<file path="src/rtl/i2c_arb_pkg.sv">
// Shared types and helpers for the I2C channel arbiter: FSM state encoding,
// default watchdog width and a one-hot to index helper.
package i2c_arb_pkg;

    localparam int MAX_N    = 16;
    localparam int DEF_TO_W = 20;

    typedef enum logic [2:0] {
        ST_IDLE,
        ST_GRANT,
        ST_LAUNCH,
        ST_WAIT_LOW,
        ST_WAIT_HIGH
    } state_e;

    // Index of the set bit of a one-hot vector; 0 for an all-zero vector.
    function automatic logic [3:0] onehot_idx(input logic [MAX_N-1:0] vec);
        logic [3:0] idx;
        idx = '0;
        for (int i = 0; i < MAX_N; i++) begin
            if (vec[i]) idx = 4'(i);
        end
        return idx;
    endfunction

endpackage

</file>
<file path="src/rtl/rr_pick.sv">
// Rotating-priority encoder: returns the first requester at or above the
// pointer, wrapping modulo N, as a one-hot vector plus a valid flag.
module rr_pick #(
    parameter int N  = 4,
    parameter int PW = 2
) (
    input  logic [N-1:0]  req_i,
    input  logic [PW-1:0] ptr_i,
    output logic [N-1:0]  win_o,
    output logic          valid_o
);

    always_comb begin
        logic [PW:0] idx;
        // NOTE: every output gets a default first, so no path leaves a latch.
        win_o   = '0;
        valid_o = 1'b0;
        idx     = '0;
        for (int k = 0; k < N; k++) begin
            idx = {1'b0, ptr_i} + (PW + 1)'(k);
            if (idx >= (PW + 1)'(N)) idx = idx - (PW + 1)'(N);
            if (!valid_o && req_i[idx[PW-1:0]]) begin
                win_o[idx[PW-1:0]] = 1'b1;
                valid_o            = 1'b1;
            end
        end
    end

endmodule

</file>
<file path="src/rtl/i2c_chan_arbiter.sv">
// Round-robin arbiter sharing one I2C master engine between N channels.
// Define I2C_ARB_TIMEOUT_EN to add the TO_W-bit transaction watchdog.
module i2c_chan_arbiter
    import i2c_arb_pkg::*;
#(
    parameter int N    = 4,
    parameter int TO_W = DEF_TO_W
) (
    input  logic         clk,
    input  logic         rst,
    input  logic [N-1:0] req_bus,
    input  logic         eng_ready,
    output logic [N-1:0] grant_bus,
    output logic         eng_start,
    output logic [N-1:0] done_bus,
    output logic [N-1:0] err_bus,
    output logic         eng_abort,
    output logic         busy
);

    localparam int PW = $clog2(N);

    if (N < 2 || N > MAX_N || TO_W < 2) begin : g_bad_cfg
        $error("i2c_chan_arbiter: unsupported N or TO_W");
    end

    state_e        state_q;
    logic [N-1:0]  grant_q;
    logic [N-1:0]  done_q;
    logic          start_q;
    logic          busy_q;
    logic [PW-1:0] ptr_q;
    logic [PW-1:0] ptr_d;
    logic [N-1:0]  win;
    logic          win_valid;

`ifdef I2C_ARB_TIMEOUT_EN
    logic [TO_W-1:0] wdog_q;
    logic [N-1:0]    err_q;
    logic            abort_q;
    logic            wd_expired;

    assign wd_expired = &wdog_q;
`endif

    rr_pick #(
        .N  (N),
        .PW (PW)
    ) u_pick (
        .req_i   (req_bus),
        .ptr_i   (ptr_q),
        .win_o   (win),
        .valid_o (win_valid)
    );

    // The channel that just finished drops to lowest priority.
    always_comb begin
        logic [3:0] gidx;
        gidx  = onehot_idx(MAX_N'(grant_q));
        ptr_d = (gidx == 4'(N - 1)) ? '0 : PW'(gidx + 4'd1);
    end

    always_ff @(posedge clk) begin
        if (rst) begin
            state_q <= ST_IDLE;
            grant_q <= '0;
            done_q  <= '0;
            start_q <= 1'b0;
            busy_q  <= 1'b0;
            ptr_q   <= '0;
`ifdef I2C_ARB_TIMEOUT_EN
            wdog_q  <= '0;
            err_q   <= '0;
            abort_q <= 1'b0;
`endif
        end else begin
            // NOTE: non-blocking assignments only, so every register sees pre-edge values.
            start_q <= 1'b0;
            done_q  <= '0;
`ifdef I2C_ARB_TIMEOUT_EN
            err_q   <= '0;
            abort_q <= 1'b0;
`endif
            case (state_q)
                ST_IDLE: begin
                    if (win_valid) begin
                        grant_q <= win;
                        busy_q  <= 1'b1;
                        state_q <= ST_GRANT;
                    end
                end
                ST_GRANT: begin
                    start_q <= 1'b1;
                    state_q <= ST_LAUNCH;
`ifdef I2C_ARB_TIMEOUT_EN
                    wdog_q  <= '0;
`endif
                end
                ST_LAUNCH: begin
                    state_q <= ST_WAIT_LOW;
                end
                ST_WAIT_LOW: begin
`ifdef I2C_ARB_TIMEOUT_EN
                    if (wd_expired) begin
                        err_q   <= grant_q;
                        abort_q <= 1'b1;
                        ptr_q   <= ptr_d;
                        grant_q <= '0;
                        busy_q  <= 1'b0;
                        state_q <= ST_IDLE;
                    end else begin
                        wdog_q <= wdog_q + 1'b1;
                        if (!eng_ready) state_q <= ST_WAIT_HIGH;
                    end
`else
                    if (!eng_ready) state_q <= ST_WAIT_HIGH;
`endif
                end
                ST_WAIT_HIGH: begin
                    if (eng_ready) begin
                        done_q  <= grant_q;
                        ptr_q   <= ptr_d;
                        grant_q <= '0;
                        busy_q  <= 1'b0;
                        state_q <= ST_IDLE;
                    end
`ifdef I2C_ARB_TIMEOUT_EN
                    else if (wd_expired) begin
                        err_q   <= grant_q;
                        abort_q <= 1'b1;
                        ptr_q   <= ptr_d;
                        grant_q <= '0;
                        busy_q  <= 1'b0;
                        state_q <= ST_IDLE;
                    end else begin
                        wdog_q <= wdog_q + 1'b1;
                    end
`endif
                end
                default: begin
                    state_q <= ST_IDLE;
                end
            endcase
        end
    end

    assign grant_bus = grant_q;
    assign eng_start = start_q;
    assign done_bus  = done_q;
    assign busy      = busy_q;

`ifdef I2C_ARB_TIMEOUT_EN
    assign err_bus   = err_q;
    assign eng_abort = abort_q;
`else
    assign err_bus   = '0;
    assign eng_abort = 1'b0;
`endif

endmodule

</file>
<file path="config.mk">
export PLATFORM = ihp-sg13g2
export DESIGN_NAME = i2c_chan_arbiter
export DESIGN_NICKNAME = d
export VERILOG_FILES = /design/src/rtl/i2c_arb_pkg.sv /design/src/rtl/rr_pick.sv /design/src/rtl/i2c_chan_arbiter.sv
export SDC_FILE = /design/constraint.sdc
export NUM_CORES = 1
export LEC_CHECK = 0
export ABC_CLOCK_PERIOD_IN_PS = 1000
export BUFFER_PORTS_ARGS = -buffer_cell sg13g2_buf_4
export CAP_MARGIN = 20
export CORE_AREA = 18 18 81 84
export DETAILED_ROUTE_END_ITERATION = 16
export DIE_AREA = 0 0 99 102
export HOLD_SLACK_MARGIN = 0.15
export PLACE_DENSITY = 0.62
export SLEW_MARGIN = 25
export SYNTH_ARGS = -nofsm -noshare
export SYNTH_HDL_FRONTEND = slang
export SYNTH_SLANG_ARGS = --single-unit
</file>
<file path="constraint.sdc">
create_clock -name clk -period 1 [get_ports clk]
set_clock_uncertainty 0.05 [all_clocks]
set_input_delay 0.05 -clock clk [delete_from_list [all_inputs] [get_ports clk]]
set_output_delay 0.05 -clock clk [all_outputs]
set_load 0.01 [all_outputs]
</file>
After elaboration in Yosys (flattened, before gate mapping). Cells that the tools add are included.

Bitwise operators: 5. Eq/ne operators: 8. Reduce and logical (&&, ||, !) cells: 16. Order comparisons: 12. Mux-type cells: 43. Add/subtract/negate cells: 8.

Operator list (count): $mux W4 (8); $mux W1 (16); $pmux W3 S5 (1); $lt A2 B3 Y1 const B (4); $or A4 B4 Y4 (3); $mux W2 (5); $ge A3 B3 Y1 const B (3); $mux W3 (3); $bmux W1 S2 (4); $demux W1 S2 (4); $ge A2 B1 Y1 const B (4); $pmux W4 S2 (1); $sub A2 B1 Y2 const B (4); $logic_and A1 B1 Y1 (7); $add A2 B2 Y3 const B (2); $eq A3 B2 Y1 const B (2); $reduce_and A3 Y1 (2); $eq A4 B2 Y1 const B (1); $ne A2 B2 Y1 const B (2); $add A2 B1 Y3 const B (1); $eq A3 B1 Y1 const B (1); $eq A3 B3 Y1 const B (1); $ge A2 B3 Y1 const B (1); $logic_not A1 Y1 (3); other kinds (8) (9).

Input bits: 7. Logic and storage cells: 98. Register bits after elaboration: 15.

Longest topological paths before layout.
Depth in word-level cells: 16. Depth in mapped cells: 4. Depth with buffers taken out: 4.

Cells and area by module. From an unflattened synthesis, not the netlist that was laid out.

Cells, all modules: 88. Area total of the unflattened synthesis: 1382.5 um^2.

By module, submodules not included: i2c_chan_arbiter (sequential area each 734.8 um^2, cells each 66, instances 1, area each 1177.5 um^2); rr_pick (sequential area each 0.0 um^2, cells each 22, instances 1, area each 205.0 um^2).

Worst setup path after synthesis. Ideal clock, no wire load.

Kind: reg-to-reg. Start point: reg state_q[2]. End point: reg ptr_q[0]. Stages on the path, launching flop included: 5. Setup slack: 128 ps. Data arrival time: 702 ps. Library setup time: 120 ps. Data required time: 830 ps. Buffers on the path: 0. Cells stage by stage: dfrbpq_1 nand3b_1 nor2_1 mux2_1 nor2_1.

Word-level cells in the longest chain between the ends: 2.

RTL lines: start, declared (line i2c_chan_arbiter.sv:27) `state_e state_q;`; start signal, assigned (line i2c_chan_arbiter.sv:65) `state_q <= ST_IDLE;`; start signal, assigned (line i2c_chan_arbiter.sv:89) `state_q <= ST_GRANT;`; start signal, assigned (line i2c_chan_arbiter.sv:94) `state_q <= ST_LAUNCH;`; $eq A3 B3 Y1 (line i2c_chan_arbiter.sv:84) `case (state_q)`; $reduce_and A2 Y1 (no line); end signal, assigned (line i2c_chan_arbiter.sv:122) `ptr_q <= ptr_d;`; end, declared (line i2c_chan_arbiter.sv:32) `logic [PW-1:0] ptr_q;`.

No other way between the ends. A chain may end at the register's enable or synchronous reset.

Worst setup path in the final report.
Start point: in eng_ready. End point: reg done_q[2], in the netlist done_bus[2].

Word-level cells in the longest chain between the ends: 2.

RTL lines: start, declared (line i2c_chan_arbiter.sv:12) `input logic eng_ready,`; $not A1 Y1 (no line); $reduce_or A3 Y1 (no line); end signal, assigned (line i2c_chan_arbiter.sv:121) `done_q <= grant_q;`; end, declared (line i2c_chan_arbiter.sv:29) `logic [N-1:0] done_q;`.

No other way between the ends.

==> results_dict.tcl <==
set metrics [dict create \
    cts_root_buf "buf_2" \
    drive_gt1_share_pct 18.0 \
    wl_metal2_um 1420 \
    vias 668 \
    crit_path_start_kind "input pin" \
    dominantRegCellSynth "dfrbpq_1" \
    worst_ep_required_time_ns 1.01 \
    grt_first_pass_wirelength_um 4110 \
    critPathCaptureType "flip-flop" \
    hold_class "in2reg" \
    syn_inst 88 \
    dpl.hpwl_um 1940 \
    numCtsBuffers 5 \
    metal4_length_um 49 \
    clk_pin_slew_ns 0.04 \
    pwr-share-seq_pct 69.6 \
    min_path_cells 5 \
    drcViolationCount 0 \
    crit_buf_inv 3 \
    overflow 0 \
    synth.distinct_cells 26 \
    die_w_um 99 \
    antenna_cells 0 \
    criticalPathCategory "in2reg" \
    cts_tree "done" \
    period_needed_ns 0.991 \
    tapCellCount 0 \
    ant_nets 0 \
    fillCellCount 249 \
    wire_per_inst_um 19.7 \
    drtIter0Drc 31 \
    setup_viol 0 \
    routabilityCongestion 0.508 \
    core_area_sq_mm 0.00401 \
    grtUsageTotal_pct 3.97 \
    ys.warnings.count 1 \
    synth-seq-cells 15 \
    rsz0062_at_grt "yes" \
    start_util_pct 35.9 \
    timing.rr.end "done_bus[2]$_SDFF_PP0_" \
    clkSinkCount 15 \
    worst_path_max_delay_cell "dlygate4sd3_1" \
    crit_family "buffers and inverters" \
    io_buffers 16 \
    area_delta_synth_final_pct 35.4 \
    path_max_fanout 5 \
    first_pass_iters 4 \
    outcome "completed" \
    power_frac_comb_pct 11.7 \
    vias_per_cell 5.02 \
    maxSlewViolCount 0 \
    max_stage_delay_ns 0.35 \
    synth_top_area_share_pct 51.0 \
    ioPinCount 22 \
    r2r_cells 4 \
    fp-row-count 17 \
    cts_max_path_buffers 2 \
    cellPowerDensity_mw_per_mm2 632 \
    r2r_slack_ns 0.06 \
    timing.rr.start "state_q[1]$_SDFFE_PP0P_" \
    critPathArrivalTime_ns 1.00 \
    nets 141 \
    stdcell_count 133 \
    die-area_sq_mm 0.0101 \
    grt_max_degree 9 \
    clockPowerShare_pct 18.7 \
    h-tree-depth 2 \
    antenna_found_initial 0 \
    synth_area_sq_mm 0.00144 \
    period_share_pct 99.1 \
    chipHeight_um 102 \
    switching_share_pct 17.2 \
    hold-path-endpoint "grant_bus[0]$_SDFFE_PP0P_" \
    drv_fanout 0 \
    synth_area_leader_cell "dfrbpq_1" \
    worst_pin_slew_ns 0.278 \
    maxCapViolCount 0 \
    p_int_mw 1.02 \
    ir_drop_uv 2930 \
    grt_pass1_vias 682 \
    finalPower_mw 1.23 \
    leakage_nw 137 \
    clock_latency_ns 0.18 \
    placedCellCount 119 \
    drt-total-wl_um 2620 \
    max_freq_mhz 1010 \
    ys_seq_area_share_pct 51.0 \
    slew_headroom_pct 88.9 \
    path_cells "dlygate4sd3_1, buf_4, nand3b_1, nor3_1, buf_1, and2_1" \
    dr_wl_metal3_um 1150 \
    synth.avg_cell_area_sq_um 16.4 \
    hold_viol_final 0 \
    p_sw_mw 0.212 \
    hp-start "req_bus[2]" \
    synthTopCellsByArea "dfrbpq_1, nor2_1, mux2_1" \
]
[synth_stat cells, drive strengths merged, types with 3 or more instances]
master   n
dfrbpq  15
nor2    12
buf      6
and2     5
inv      5
nor3     5
o21ai    5
a21oi    4
mux2     4
nand2    4
nand2b   4
a21o     3
nor2b    3
nor4     3
[worst min-delay path, cell delays in order]
cell and delay [ns]:
buf_4 0.08, nor3_1 0.05, a221oi_1 0.06, nor2_1 0.05, a21o_1 0.07
[power by group through the flow]
| stage | clock [mW] | combinational [mW] | sequential (mW) |
|---|---|---|---|
| after floorplan | 0 | 0.0750 | 0.869 |
| after global placement | 0 | 0.123 | 0.868 |
| after detailed placement | 0 | 0.123 | 0.869 |
| after CTS | 0.240 | 0.142 | 0.858 |
| after global routing | 0.271 | 0.160 | 0.860 |
| final | 0.230 | 0.144 | 0.859 |
[stage by stage]
| stage | setup TNS [ns] | util, % | cell area, sq um | worst slack [ns] | hold WS [ns] |
|---|---|---|---|---|---|
| floorplan | 0 | - | 1570 | 0.128 | 0.0587 |
| global placement | 0 | 44.0 | 1770 | 0.103 | 0.159 |
| detailed placement | 0 | 44.0 | 1770 | 0.0991 | 0.155 |
| CTS | 0 | 48.6 | 1950 | 0.0318 | 0.157 |
| global route | -0.203 | 48.6 | 1950 | -0.0463 | 0.163 |
| finish | 0 | 48.6 | 1950 | 0.00906 | 0.171 |
[registers in the layout, indices dropped and copies added (netlist names)]
register / flops
state_q: 3
grant_bus: 4
done_bus: 4
ptr_q: 2
eng_start: 1
busy: 1
[worst max-delay path by stage]
stage / from / to / slack (ns) / cells past startpoint
2_1_floorplan: state_q[2]$_SDFFE_PP0P_ / ptr_q[0]$_SDFFE_PP0P_ / 0.13 / 4
3_3_place_gp: req_bus[2] / grant_bus[3]$_SDFFE_PP0P_ / 0.10 / 5
3_5_place_dp: state_q[1]$_SDFFE_PP0P_ / ptr_q[0]$_SDFFE_PP0P_ / 0.1 / 4
4_1_cts: eng_ready / ptr_q[0]$_SDFFE_PP0P_ / 0.03 / 6
5_1_grt: eng_ready / done_bus[1]$_SDFF_PP0_ / -0.05 / 6
6_report: eng_ready / done_bus[2]$_SDFF_PP0_ / 0.009 / 6
[routing by layer]
| metal | vias up | part of all wire [%] | track usage [%] |
|---|---|---|---|
| Metal1 | 379 | - | - |
| Metal2 | 273 | 54 | 9.97 |
| Metal3 | 16 | 44 | 6.28 |
| Metal4 | 0 | 1.9 | 0 |
| Metal5 | - | 0 | 0 |
[placed cells by master (no fill, tap or decap), drive strengths merged, types with 4 or more instances in the layout]
master / n
nand2: 4
dlygate4sd3: 8
o21ai: 5
mux2: 4
a21oi: 4
tiehi: 15
dfrbpq: 15
tielo: 5
nor2: 12
nand2b: 4
and2: 5
buf: 24
inv: 6
nor3: 5
[cell families (layout without fill, tap and decap cells)]
| group | count (synthesis) | after routing | share of synthesized area [%] |
|---|---|---|---|
| AO/OA/AOI/OAI | 15 | 15 | 11.5 |
| buffers and inverters | 11 | 38 | 6.05 |
| multiplexers | 4 | 4 | 5.04 |
| other | 2 | 20 | 1.01 |
| flip-flops | 15 | 15 | 51.0 |
| AND/OR/NAND/NOR | 41 | 41 | 25.4 |
[repair_timing]
action                                 4_1_cts  5_1_grt
setup buffers                                0        0
setup endpoints to repair                    0        2
hold buffers                                 8        0
gates resized for setup                      0        1
endpoints found under the hold margin       11        0
[cell type report]
cell class                 instances  area, sq um  area share, %
clock buffer                       5         45.4           2.33
clock inverter                     1         5.44          0.279
inverter                           5         27.2           1.40
multi-input combinational         60          608           31.2
sequential                        15          735           37.7
tie                               20          145           7.44
timing repair buffer              27          385           19.7
Note: power is estimated with default switching activity, not from simulation.
